--- config.mk ---
export PLATFORM = asap7
export DESIGN_NAME = jzjpcc_hazard_controller
export DESIGN_NICKNAME = d
export VERILOG_FILES = /design/src/rtl/jzjpcc_hazard_controller.sv
export SDC_FILE = /design/constraint.sdc
export NUM_CORES = 1
export LEC_CHECK = 0
export BUFFER_PORTS_ARGS = -buffer_cell BUFx2_ASAP7_75t_R
export CAP_MARGIN = 20
export CORE_UTILIZATION = 50
export CORNER = TC
export CTS_CLUSTER_DIAMETER = 8
export DETAILED_ROUTE_END_ITERATION = 12
export HOLD_SLACK_MARGIN = 3.0
export PLACE_DENSITY = 0.77
export RECOVER_POWER = 100
export SYNTH_ARGS = -nofsm -noshare
export SYNTH_HDL_FRONTEND = slang
export SYNTH_SLANG_ARGS = --single-unit
--- constraint.sdc ---
# times in ps, capacitances in fF
create_clock -name clock -period 350 [get_ports clock]
set_input_delay 105 -clock clock [delete_from_list [all_inputs] [get_ports clock]]
set_output_delay 105 -clock clock [all_outputs]
set_load 2 [all_outputs]
--- src/rtl/jzjpcc_hazard_controller.sv ---
// Pipeline hazard controller: a 4-state FSM plus inputs drive combinational stall/flush controls and a memory watchdog.
// Define JZJPCC_HAZARD_PERF_COUNTERS_EN to add the stallCycles/flushEvents performance counters.
module jzjpcc_hazard_controller #(
  parameter int unsigned MEM_TIMEOUT = 255
) (
  input  logic        clock,
  input  logic        reset_n,
  input  logic [4:0]  rs1Addr_decode,
  input  logic [4:0]  rs2Addr_decode,
  input  logic        usesRs1_decode,
  input  logic        usesRs2_decode,
  input  logic [4:0]  rdAddr_execute,
  input  logic        rdWriteEnable_execute,
  input  logic        memRead_execute,
  input  logic        pcCTWriteEnable,
  input  logic        memBusy,
  output logic        stall_fetch,
  output logic        stall_decode,
  output logic        stall_execute,
  output logic        flush_decode,
  output logic        flush_execute,
`ifdef JZJPCC_HAZARD_PERF_COUNTERS_EN
  output logic [31:0] stallCycles,
  output logic [31:0] flushEvents,
`endif
  output logic        memTimeout
);

  localparam logic [1:0]  RUN           = 2'd0;
  localparam logic [1:0]  LOAD_STALL    = 2'd1;
  localparam logic [1:0]  CT_FLUSH      = 2'd2;
  localparam logic [1:0]  MEM_WAIT      = 2'd3;
  localparam logic [15:0] TIMEOUT_LIMIT = MEM_TIMEOUT[15:0];
  localparam logic [15:0] WAIT_MAX      = 16'hFFFF;

  logic [1:0]  state_q, state_d;
  logic        ct_pending_q, ct_pending_d;
  logic [15:0] wait_count_q, wait_count_d;
  logic        mem_timeout_q, mem_timeout_d;

  logic rs1_hit, rs2_hit, load_use;
  // One-hot intent: hold the whole pipe, flush for a CT, the CT fetch-latency tail, or a load-use bubble.
  logic hold_all, ct_flush, ct_tail, load_bubble;

  assign rs1_hit  = usesRs1_decode & (rs1Addr_decode == rdAddr_execute);
  assign rs2_hit  = usesRs2_decode & (rs2Addr_decode == rdAddr_execute);
  assign load_use = memRead_execute & rdWriteEnable_execute & (rdAddr_execute != 5'd0) & (rs1_hit | rs2_hit);

  always_comb begin
    state_d      = state_q;
    ct_pending_d = ct_pending_q;
    hold_all     = 1'b0;
    ct_flush     = 1'b0;
    ct_tail      = 1'b0;
    load_bubble  = 1'b0;
    unique case (state_q)
      RUN, LOAD_STALL: begin
        if (memBusy) begin
          // A CT resolving under a memory hold is remembered, not dropped.
          hold_all     = 1'b1;
          ct_pending_d = ct_pending_q | pcCTWriteEnable;
          state_d      = MEM_WAIT;
        end else if (pcCTWriteEnable) begin
          ct_flush = 1'b1;
          state_d  = CT_FLUSH;
        end else if ((state_q == RUN) && load_use) begin
          load_bubble = 1'b1;
          state_d     = LOAD_STALL;
        end else begin
          state_d = RUN;
        end
      end
      CT_FLUSH: begin
        if (memBusy) begin
          hold_all     = 1'b1;
          ct_pending_d = 1'b1;
          state_d      = MEM_WAIT;
        end else if (pcCTWriteEnable) begin
          ct_flush = 1'b1;
          state_d  = CT_FLUSH;
        end else begin
          ct_tail = 1'b1;
          state_d = RUN;
        end
      end
      MEM_WAIT: begin
        if (memBusy) begin
          hold_all     = 1'b1;
          ct_pending_d = ct_pending_q | pcCTWriteEnable;
        end else if (pcCTWriteEnable) begin
          // A fresh CT on the release cycle supersedes the pending one.
          ct_flush     = 1'b1;
          ct_pending_d = 1'b0;
          state_d      = CT_FLUSH;
        end else if (ct_pending_q) begin
          ct_pending_d = 1'b0;
          state_d      = CT_FLUSH;
        end else begin
          state_d = RUN;
        end
      end
      default: state_d = RUN;
    endcase
  end

  always_comb begin
    wait_count_d = '0;
    if ((state_q == MEM_WAIT) && memBusy) begin
      wait_count_d = (wait_count_q == WAIT_MAX) ? wait_count_q : wait_count_q + 16'd1;
    end
    mem_timeout_d = mem_timeout_q | (wait_count_d == TIMEOUT_LIMIT);
  end

  always_ff @(posedge clock) begin
    if (!reset_n) begin
      state_q       <= RUN;
      ct_pending_q  <= 1'b0;
      wait_count_q  <= '0;
      mem_timeout_q <= 1'b0;
    end else begin
      state_q       <= state_d;
      ct_pending_q  <= ct_pending_d;
      wait_count_q  <= wait_count_d;
      mem_timeout_q <= mem_timeout_d;
    end
  end

  // Gating with reset_n keeps the controls quiet while reset is held, whatever the inputs do.
  assign stall_fetch   = reset_n & (hold_all | load_bubble);
  assign stall_decode  = reset_n & (hold_all | load_bubble);
  assign stall_execute = reset_n & hold_all;
  assign flush_decode  = reset_n & (ct_flush | ct_tail);
  assign flush_execute = reset_n & (ct_flush | load_bubble);
  assign memTimeout    = mem_timeout_q;

`ifdef JZJPCC_HAZARD_PERF_COUNTERS_EN
  logic [31:0] stall_cycles_q, stall_cycles_d;
  logic [31:0] flush_events_q, flush_events_d;

  always_comb begin
    stall_cycles_d = stall_cycles_q + {31'd0, stall_fetch | stall_decode | stall_execute};
    flush_events_d = flush_events_q + {31'd0, state_d == CT_FLUSH};
  end

  always_ff @(posedge clock) begin
    if (!reset_n) begin
      stall_cycles_q <= '0;
      flush_events_q <= '0;
    end else begin
      stall_cycles_q <= stall_cycles_d;
      flush_events_q <= flush_events_d;
    end
  end

  assign stallCycles = stall_cycles_q;
  assign flushEvents = flush_events_q;
`endif

endmodule

==> results of run 1 <==
## sequential cells by signal (all words and copies together) (netlist names)
register	flops
wait_count_q	16
state_q	2
ct_pending_q	1
memTimeout	1
## layout make-up
cell class                      instances  area [µm²]
Tap cell                               44        1.28
Timing Repair Buffer                   39        3.99
Sequential cell                        20        5.83
Fill cell                             173        12.4
Clock buffer                            3       0.219
Multi-Input combinational cell        106        11.9
Inverter                               13       0.656
## cells in the final DEF, fill, tap and decap left out
| master | instances |
|---|---|
| AND2x2 | 12 |
| AND3x1 | 3 |
| AND4x1 | 3 |
| AND5x1 | 3 |
| AND5x2 | 1 |
| AO21x1 | 6 |
| AO31x2 | 1 |
| AO32x1 | 1 |
| AOI21x1 | 2 |
| AOI221x1 | 1 |
| AOI22x1 | 2 |
| BUFx12f | 2 |
| BUFx2 | 19 |
| BUFx3 | 12 |
| BUFx4f | 2 |
| BUFx6f | 7 |
| DFFHQNx1 | 20 |
| INVx1 | 8 |
| INVx2 | 4 |
| INVx3 | 1 |
| NAND2x1 | 2 |
| NOR2x1 | 10 |
| NOR3x1 | 2 |
| OA211x2 | 2 |
| OA21x2 | 13 |
| OA222x2 | 1 |
| OA22x2 | 1 |
| OA31x2 | 1 |
| OAI21x1 | 6 |
| OR2x2 | 9 |
| OR2x4 | 1 |
| OR3x1 | 7 |
| OR4x1 | 3 |
| OR5x1 | 1 |
| OR5x2 | 1 |
| XNOR2x2 | 8 |
| XOR2x2 | 3 |
## report_power, final
| group | switching, mW | internal [mW] |
|---|---|---|
| clock | 0.0193 | 0.00898 |
| sequential | 0.000702 | 0.0677 |
| combinational | 0.00811 | 0.0160 |
| total | 0.0281 | 0.0927 |
## layer usage
layer	up-vias	wire, µm
M1	581	-
M2	737	122
M3	84	184
M4	15	33
M5	0	14
M6	0	0
M7	-	0
## cells by family after synthesis
family	synth area share [%]
simple gates	30.4
compound gates	23.4
flops	31.1
buf+inv	5.75
xor+xnor	9.39
## worst register-to-register path: stages (launching register included)
cell and delay [ps]:
DFFHQNx1 68, OR5x2 91, OR3x1 45, XNOR2x2 34, AND5x2 39, AO31x2 22
## worst max-delay path by stage
stage | depth (start not counted) | slack (ps) | endpoint
after global routing | 7 | -28 | stall_fetch
after detailed placement | 7 | -33 | stall_fetch
final | 7 | -25 | stall_fetch
after CTS | 7 | -27 | stall_fetch
after floorplan | 6 | -6 | stall_fetch
after global placement | 7 | -30 | stall_decode
## per-stage QoR
stage	util [%]	hold slack [ps]	TNS [ps]	worst slack (ps)	total power [mW]
2_1_floorplan	-	69.1	-6.43	-6.43	0.0821
3_3_place_gp	62.2	73.3	-86.7	-29.6	0.0913
3_5_place_dp	62.2	74.1	-96.9	-33.0	0.0918
4_1_cts	64.8	72.5	-78.8	-27.3	0.120
5_1_grt	65.8	75.4	-80.1	-28.4	0.125
6_report	65.8	72.4	-71.1	-25.1	0.121
## timing repair
item | CTS | global route
hold endpoints to repair | 0 | 0
gates cloned | 0 | 0
pin swaps | 6 | 10
endpoints found under the setup margin | 3 | 3
setup buffers | 0 | 1
gates resized for setup | 22 | 11
==> out/qor.txt, run 1 <==
outcome -> complete, but fails checks
failing checks -> negative setup slack
GRT M4 Usage -> 2.37%
H-tree levels -> 1
share of post-route cells with drive strength above 1 -> 55.8%
post-synth top area cell -> DFFHQNx1
vias in the first global route -> 1391
DR iter-0 viols -> 17
synth warn -> 1
routing usage on M3 -> 14.3%
total grt overflow -> 0
via-per-instance ratio -> 6.30
Worst Setup SP -> pcCTWriteEnable
non-filler instance count after layout -> 225
I/O pins -> 29
CTS tree -> built
total CTS buffers -> 3
CTS Sinks -> 20
most used routing layer -> M3
Max stage delay cell, worst path -> AND5x1
CTS clk-pin slew, worst paths -> 33 ps
CP Capture Type -> output pin
WL/cell -> 1.57 µm
relative slew slack -> 78.2%
synth top area cells -> DFFHQNx1 (31%), OA21x2 (7.1%), XNOR2x2 (6.8%)
Max Slew Vio Count -> 0
sequential area share after synthesis -> 31.1%
Syn Inst Count -> 145
Starting Density -> 51.8%
layout net count -> 206
Tmin final -> 375 ps
first-pass GRT wire length -> 589 µm
asr flop ratio synth -> 0%
Die W -> 8.13 µm
crit path cell chain -> BUFx2 -> INVx2 -> AND4x1 -> AND5x1 -> OA21x2 -> OR2x2 -> BUFx6f
R2R Path End -> memTimeout
diode count -> 0
worst clock skew -> 4.08 ps
# DRC -> 0
hold-critical path depth -> 2
drt total wl -> 354 µm
Synth Cell Area -> 18.8 µm²
RePlAce Congestion -> 0.519
Crit path max-delay family -> simple AND/OR/NAND/NOR gates
most instantiated cells after synthesis -> DFFHQNx1 (20), INVx1 (13), OA21x2 (13)
Layout area overhead -> 27.0%
count leader, synth -> DFFHQNx1
Synth Register Bits -> 20
critical-path maximum fanout -> 3
Max VDD drop -> 1.87 mV
max cap viols -> 0
startpoint types -> input port
Worst Tran Pin Value -> 69.7 ps
worst setup path category -> in -> out
hold wc startpoint -> wait_count_q[15]
FF-to-FF setup slack -> 42 ps
leading register cell type out of synthesis -> DFFHQNx1
slack of the critical path -> -25.1 ps
syn_nets -> 168
Longest Clk Path Bufs -> 2
drt pass-1 iters -> 2
Final Cell Area -> 23.9 µm²
GRT Total Usage -> 6.87%
R2R Path Start -> wait_count_q[4]
Die Y -> 8.13 µm
PD cells -> 5070 nW/µm²
Worst-Skew Late Latency -> 46 ps
worst min path class -> reg -> reg
Detailed Place HPWL -> 286 µm
synthesized area per cell -> 0.130 µm²
RSZ-0062 raised after global routing -> true
R2R depth -> 5
critical path arrival -> 270 ps
CTS Hold Bufs -> 0
via count -> 1417
Rows -> 22
hold worst-path end -> wait_count_q[15]
fin crit share -> 107%
Pleak -> 22.2 nW
total die area -> 66.1 µm²
buffer and inverter count on the worst path -> 3
placed instance count -> 221
largest net degree at the start of global routing -> 16
Yosys cell types -> 32
Finish-stage setup viols -> 3
DP Area -> 22.5 µm²
core area -> 36.2 µm²
CP required -> 245 ps
Synth top area share -> 31.1%
Routed Antenna Nets -> 0
CTS root buf -> BUFx2
GR Util M2 -> 13.8%
IO Port Bufs -> 28
maximum clock frequency -> 2670 MHz
CP peak stage delay -> 39 ps
final hold violation count -> 0
(Power assumes the default switching activity.)
==> inputs of run 2 (changes only) <==
--- a/config.mk
+++ b/config.mk
@@ -7,13 +7,15 @@
 export LEC_CHECK = 0
 export BUFFER_PORTS_ARGS = -buffer_cell BUFx2_ASAP7_75t_R
 export CAP_MARGIN = 20
+export CORE_ASPECT_RATIO = 1.25
 export CORE_UTILIZATION = 50
 export CORNER = TC
 export CTS_CLUSTER_DIAMETER = 8
 export DETAILED_ROUTE_END_ITERATION = 12
 export HOLD_SLACK_MARGIN = 3.0
-export PLACE_DENSITY = 0.77
+export PLACE_DENSITY = 0.75
 export RECOVER_POWER = 100
+export SKIP_CTS_REPAIR_TIMING = 1
 export SYNTH_ARGS = -nofsm -noshare
 export SYNTH_HDL_FRONTEND = slang
 export SYNTH_SLANG_ARGS = --single-unit
==> constraint.sdc (replaced) <==
# times in ps, capacitances in fF
create_clock -name clock -period 423 [get_ports clock]
set_input_delay 126.9 -clock clock [delete_from_list [all_inputs] [get_ports clock]]
set_output_delay 126.9 -clock clock [all_outputs]
set_load 2 [all_outputs]
==> run 2 against run 1 <==
  * Largest power group unchanged
  * Sequential power shrank 17%
  * Sequential share of layout area grew 0.66 points
  * Highest routed layer unchanged
  * Setup slack gained 28 ps
  * Largest cell class unchanged
  * The run now ends clean
==> out/qor.txt, run 2 (same netlist as run 1, synthesis figures left out) <==
WL/cell -> 1.58 µm (+0.24%)
slack of the critical path -> 2.48 ps (+27.5 ps)
CTS clk-pin slew, worst paths -> 33 ps (about the same)
RePlAce Congestion -> 0.529 (+2.0%)
IO Port Bufs -> 28 (unchanged)
register area -> 5.83 µm² (unchanged)
Starting Density -> 51.0% (-0.80 points)
# fillers -> 200 (+16%)
non-filler instance count after layout -> 227 (+0.89%)
worst setup path category -> in -> out
placed instance count -> 224 (+1.4%)
Rows -> 25 (+14%)
Max stage delay cell, worst path -> OR5x1
# DRC -> 0 (unchanged)
share of post-route cells with drive strength above 1 -> 54.2% (-1.6 points)
Worst Setup SP -> rdAddr_execute[1]
total grt overflow -> 0 (unchanged)
PD cells -> 4240 nW/µm² (-16%)
Largest register FFs -> 16 (unchanged)
Max Slew Vio Count -> 0 (unchanged)
vias in the first global route -> 1443 (+3.7%)
Top reg by flops -> wait_count_q
total die area -> 66.2 µm² (+0.23%)
outcome -> complete, no violations
CP peak stage delay -> 39 ps (about the same)
crit path to -> stall_fetch
Pleak -> 20.7 nW (-6.9%)
Critical Path Stages -> 7 (unchanged)
I/O pins -> 29 (unchanged)
Die W -> 7.48 µm (-8.0%)
drt total wl -> 358 µm (+1.1%)
via count -> 1388 (-2.0%)
diode count -> 0 (unchanged)
H-tree levels -> 1 (unchanged)
GRT Total Usage -> 6.67% (-0.20 points)
CP required -> 296 ps (+51 ps)
Worst Tran Pin Value -> 130 ps (+60.7 ps)
relative slew slack -> 59.3% (-19 points)
buffer and inverter count on the worst path -> 3 (unchanged)
DP Worst Slack -> -6.43 ps (+26.5 ps)
layout net count -> 202 (-1.9%)
Finish-stage setup viols -> 0 (-3)
Detailed Place HPWL -> 290 µm (+1.3%)
Longest Clk Path Bufs -> 2 (unchanged)
DR iter-0 viols -> 19 (+2)
final core occ -> 63.1% (-2.7 points)
max cap viols -> 0 (unchanged)
CP Capture Type -> output pin
Routed Antenna Nets -> 0 (unchanged)
final hold violation count -> 0 (unchanged)
Worst-Skew Late Latency -> 46 ps (about the same)
startpoint types -> input port
Worst path most repeated cell -> BUFx3
core area -> 36.8 µm² (+1.6%)
worst hold slack -> 73.6 ps (+1.16 ps)
drt pass-1 iters -> 3 (+1)
worst min path class -> reg -> reg
Die Y -> 8.85 µm (+8.9%)
fin crit share -> 99.4%
worst clock skew -> 3.43 ps (-0.644 ps)
largest net degree at the start of global routing -> 16 (unchanged)
largest registers -> wait_count_q x16, state_q x2
CTS Sinks -> 20 (unchanged)
Layout area overhead -> 23.7%
R2R Path Start -> wait_count_q[0]
critical path arrival -> 294 ps (+24 ps)
total CTS buffers -> 3 (unchanged)
most common cell after layout, fill and taps aside -> BUFx2
maximum clock frequency -> 2380 MHz
critical-path maximum fanout -> 3 (unchanged)
CTS root buf -> BUFx2
first-pass GRT wire length -> 580 µm (-1.5%)
R2R Path End -> memTimeout
FF-to-FF setup slack -> 95 ps (+53 ps)
Max VDD drop -> 1.77 mV (-5.4%)
Tmin final -> 421 ps
total power -> 0.0986 mW (-18%)
R2R depth -> 5 (unchanged)
Crit path max-delay family -> simple AND/OR/NAND/NOR gates
most frequent cells in the layout -> BUFx2 (22), DFFHQNx1 (20), OA21x2 (13), AND2x2 (12), NOR2x1 (10)
CTS tree -> built
via-per-instance ratio -> 6.11 (-2.9%)
multi-input logic area -> 11.9 µm² (-0.12%)
crit path cell chain -> BUFx3 -> BUFx3 -> OR5x1 -> AND5x1 -> OA21x2 -> OR2x2 -> BUFx6f
-- run 2: cell types whose count changed in the layout (fill, tap and decap cells not counted), sizes merged --
cell / before / now
BUF: 42 / 38
-- run 2: report_power, final --
part	internal, mW	total [mW]	switching, mW
Sequential	0.0560	0.0567	0.000656
Clock	0.00743	0.0238	0.0164
Combinational	0.0117	0.0181	0.00641
Total	0.0751	0.0986	0.0234
-- run 2: worst min-delay path by stage --
stage,startpoint,cells after the start,slack (ps),endpoint
4_1_cts,ct_pending_q,2,74,ct_pending_q
5_1_grt,ct_pending_q,2,75,ct_pending_q
2_1_floorplan,state_q[0],1,69,ct_pending_q
3_5_place_dp,ct_pending_q,2,75,ct_pending_q
3_3_place_gp,wait_count_q[15],2,74,wait_count_q[15]
6_report,ct_pending_q,2,74,ct_pending_q
-- run 2: layer usage --
metal | wire, µm | up-vias | global-route usage [%]
M1 | - | 573 | -
M2 | 117 | 713 | 12.1
M7 | 0 | - | 0
M3 | 184 | 70 | 14.2
M4 | 19 | 32 | 1.60
M5 | 37 | 0 | 4.45
M6 | 0 | 0 | 0
-- run 2: layout make-up --
type | count | share of cell area (%)
Timing Repair Buffer | 35 | 13.9
Sequential cell | 20 | 25.1
Inverter | 13 | 2.76
Multi-Input combinational cell | 106 | 51.0
Tap cell | 50 | 6.28
Clock buffer | 3 | 0.942
-- run 2: tightest hold or removal path: stages, from the launching register on --
cell and delay (ps):
DFFHQNx1 60, AOI22x1 10, OA21x2 23
-- run 2: per-stage QoR --
| step | TNS (ps) | cell area, µm² |
|---|---|---|
| finish | 0 | 23.2 |
| global route | -1.28 | 23.2 |
| floorplan | 0 | 18.8 |
| CTS | -18.3 | 22.6 |
| global placement | -6.75 | 22.4 |
| detailed placement | -18.2 | 22.4 |
==> inputs of run 3 (changes only) <==
--- a/config.mk
+++ b/config.mk
@@ -8,6 +8,7 @@
 export BUFFER_PORTS_ARGS = -buffer_cell BUFx2_ASAP7_75t_R
 export CAP_MARGIN = 20
 export CORE_ASPECT_RATIO = 1.25
+export CORE_MARGIN = 2
 export CORE_UTILIZATION = 50
 export CORNER = TC
 export CTS_CLUSTER_DIAMETER = 8
==> constraint.sdc (replaced) <==
# times in ps, capacitances in fF
create_clock -name clock -period 470 [get_ports clock]
set_input_delay 141 -clock clock [delete_from_list [all_inputs] [get_ports clock]]
set_output_delay 141 -clock clock [all_outputs]
set_load 2 [all_outputs]
==> run 3 against run 2 <==
  * First-iteration DRC count is the same
  * Setup slack gained 11 ps
  * Clock skew grew 0.46 ps
  * Register-to-register slack gained 43 ps
  * Clock power grew 8.8%
  * Non-clock buffer count shrank 6
  * Via count shrank 3.9%
  * Power shrank 8.5%
  * Count of clock-buffer cells in the layout grew 1
  * Sequential power shrank 10%
  * Critical path type unchanged
  * Critical endpoint unchanged
  * Largest power group unchanged
==> out/qor.txt, run 3 (same netlist as run 1, synthesis figures left out) <==
largest registers -> wait_count_q x16, state_q x2
drt total wl -> 360 µm (+0.56%)
Fin Setup TNS -> 0 ps (unchanged)
PD cells -> 4080 nW/µm² (-3.8%)
Tmin final -> 457 ps
Worst Tran Pin Value -> 131 ps (+0.203 ps)
Detailed Place HPWL -> 306 µm (+5.4%)
CTS tree -> built
Longest Clk Path Bufs -> 2 (unchanged)
Crit path max-delay family -> simple AND/OR/NAND/NOR gates
Rows -> 24 (-4.0%)
critical path arrival -> 316 ps (+22 ps)
relative slew slack -> 59.2% (-0.063 points)
DR iter-0 viols -> 19 (unchanged)
CP required -> 329 ps (+33 ps)
Max VDD drop -> 1.64 mV (-7.1%)
max cap viols -> 0 (unchanged)
worst hold slack -> 66.8 ps (-6.74 ps)
Starting Density -> 53.7% (+2.7 points)
H-tree levels -> 1 (unchanged)
Routed Antenna Nets -> 0 (unchanged)
Worst-Skew Late Latency -> 46 ps (about the same)
CTS root buf -> BUFx2
critical-path maximum fanout -> 3 (unchanged)
crit path cell chain -> BUFx2 -> XNOR2x2 -> AND2x2 -> AND5x1 -> OA21x2 -> OR2x2 -> BUFx2
CTS clk-pin slew, worst paths -> 34 ps (+2 ps)
startpoint types -> input port
Layout area overhead -> 17.7%
I/O pins -> 29 (unchanged)
layout net count -> 196 (-3.0%)
final hold violation count -> 0 (unchanged)
RePlAce Congestion -> 0.492 (-7.1%)
Comb pwr share -> 14.9% (-3.5 points)
clock network power share -> 28.7% (+4.6 points)
diode count -> 0 (unchanged)
Finish-stage setup viols -> 0 (unchanged)
Top reg by flops -> wait_count_q
most frequent cells in the layout -> BUFx2 (32), DFFHQNx1 (20), INVx1 (13), OA21x2 (13), AND2x2 (12)
Worst path most repeated cell -> BUFx2
maximum clock frequency -> 2190 MHz
via-per-instance ratio -> 6.06 (-0.83%)
drt pass-1 iters -> 3 (unchanged)
core area -> 35.0 µm² (-5.0%)
worst min path class -> reg -> reg
CTS Sinks -> 20 (unchanged)
CP peak stage delay -> 40 ps (about the same)
Final Cell Area -> 22.1 µm² (-4.8%)
buffer and inverter count on the worst path -> 2 (-1)
Die Y -> 10.9 µm (+23%)
Pleak -> 18.9 nW (-8.4%)
Sw Pwr -> 0.0212 mW (-9.4%)
Die W -> 9.48 µm (+27%)
Max stage delay cell, worst path -> AND5x1
total grt overflow -> 0 (unchanged)
outcome -> complete, no violations
# DRC -> 0 (unchanged)
CP Capture Type -> output pin
multi-input logic area -> 11.9 µm² (unchanged)
# fillers -> 198 (-1.0%)
Internal Power -> 0.0690 mW (-8.2%)
vias in the first global route -> 1348 (-6.6%)
register area -> 5.83 µm² (unchanged)
switch share -> 23.5% (-0.23 points)
total die area -> 103 µm² (+55%)
RSZ-0062 raised after global routing -> false
Largest register FFs -> 16 (unchanged)
first-pass GRT wire length -> 584 µm (+0.69%)
fin crit share -> 97.2%
slack of the critical path -> 13.0 ps (+10.5 ps)
share of post-route cells with drive strength above 1 -> 50.0% (-4.2 points)
largest net degree at the start of global routing -> 16 (unchanged)
worst clock skew -> 3.90 ps (+0.464 ps)
power share of the sequential group -> 56.4% (-1.1 points)
total CTS buffers -> 3 (unchanged)
R2R Path Start -> wait_count_q[0]
WL/cell -> 1.64 µm (+3.8%)
total power -> 0.0902 mW (-8.5%)
DP Worst Slack -> 12.7 ps (+19.1 ps)
Max Slew Vio Count -> 0 (unchanged)
GRT Total Usage -> 4.21% (-2.5 points)
most common cell after layout, fill and taps aside -> BUFx2
worst setup path category -> in -> out
IO Port Bufs -> 28 (unchanged)
Worst Setup SP -> rdAddr_execute[2]
via count -> 1334 (-3.9%)
hold wc startpoint -> state_q[0]
DP Area -> 21.8 µm² (-2.6%)
## run 3: per-stage QoR
stage | utilization (%) | cells
4_1_cts | 63.2 | 220
6_report | 63.2 | 220
2_1_floorplan | - | 145
3_5_place_dp | 62.3 | 216
3_3_place_gp | 62.3 | 216
5_1_grt | 63.2 | 220
## run 3: layout make-up
| type | instances | share of cell area, % |
|---|---|---|
| Inverter | 13 | 2.57 |
| Multi-Input combinational cell | 106 | 53.6 |
| Tap cell | 48 | 6.33 |
| Clock buffer | 4 | 1.52 |
| Sequential cell | 20 | 26.4 |
| Timing Repair Buffer | 29 | 9.56 |
## run 3: worst paths after layout
| kind | slack [ps] | to | cells past startpoint |
|---|---|---|---|
| max | 13 | stall_fetch | 7 |
| max reg2reg | 138 | memTimeout | 5 |
| min | 67 | ct_pending_q | 1 |
| min reg2reg | 67 | ct_pending_q | 1 |
## run 3: power by group through the flow
stage | logic (mW) | clock network, mW | registers (mW)
floorplan | 0.00788 | 0 | 0.0531
global placement | 0.0132 | 0 | 0.0532
detailed placement | 0.0135 | 0 | 0.0532
CTS | 0.0135 | 0.0264 | 0.0509
global route | 0.0140 | 0.0278 | 0.0509
finish | 0.0134 | 0.0259 | 0.0509
## run 3: layer usage
| metal | wire, µm | GRT usage [%] |
|---|---|---|
| M7 | 0 | 0 |
| M6 | 0 | 0 |
| M5 | 31 | 2.52 |
| M4 | 23 | 1.31 |
| M3 | 173 | 8.33 |
| M2 | 131 | 8.31 |
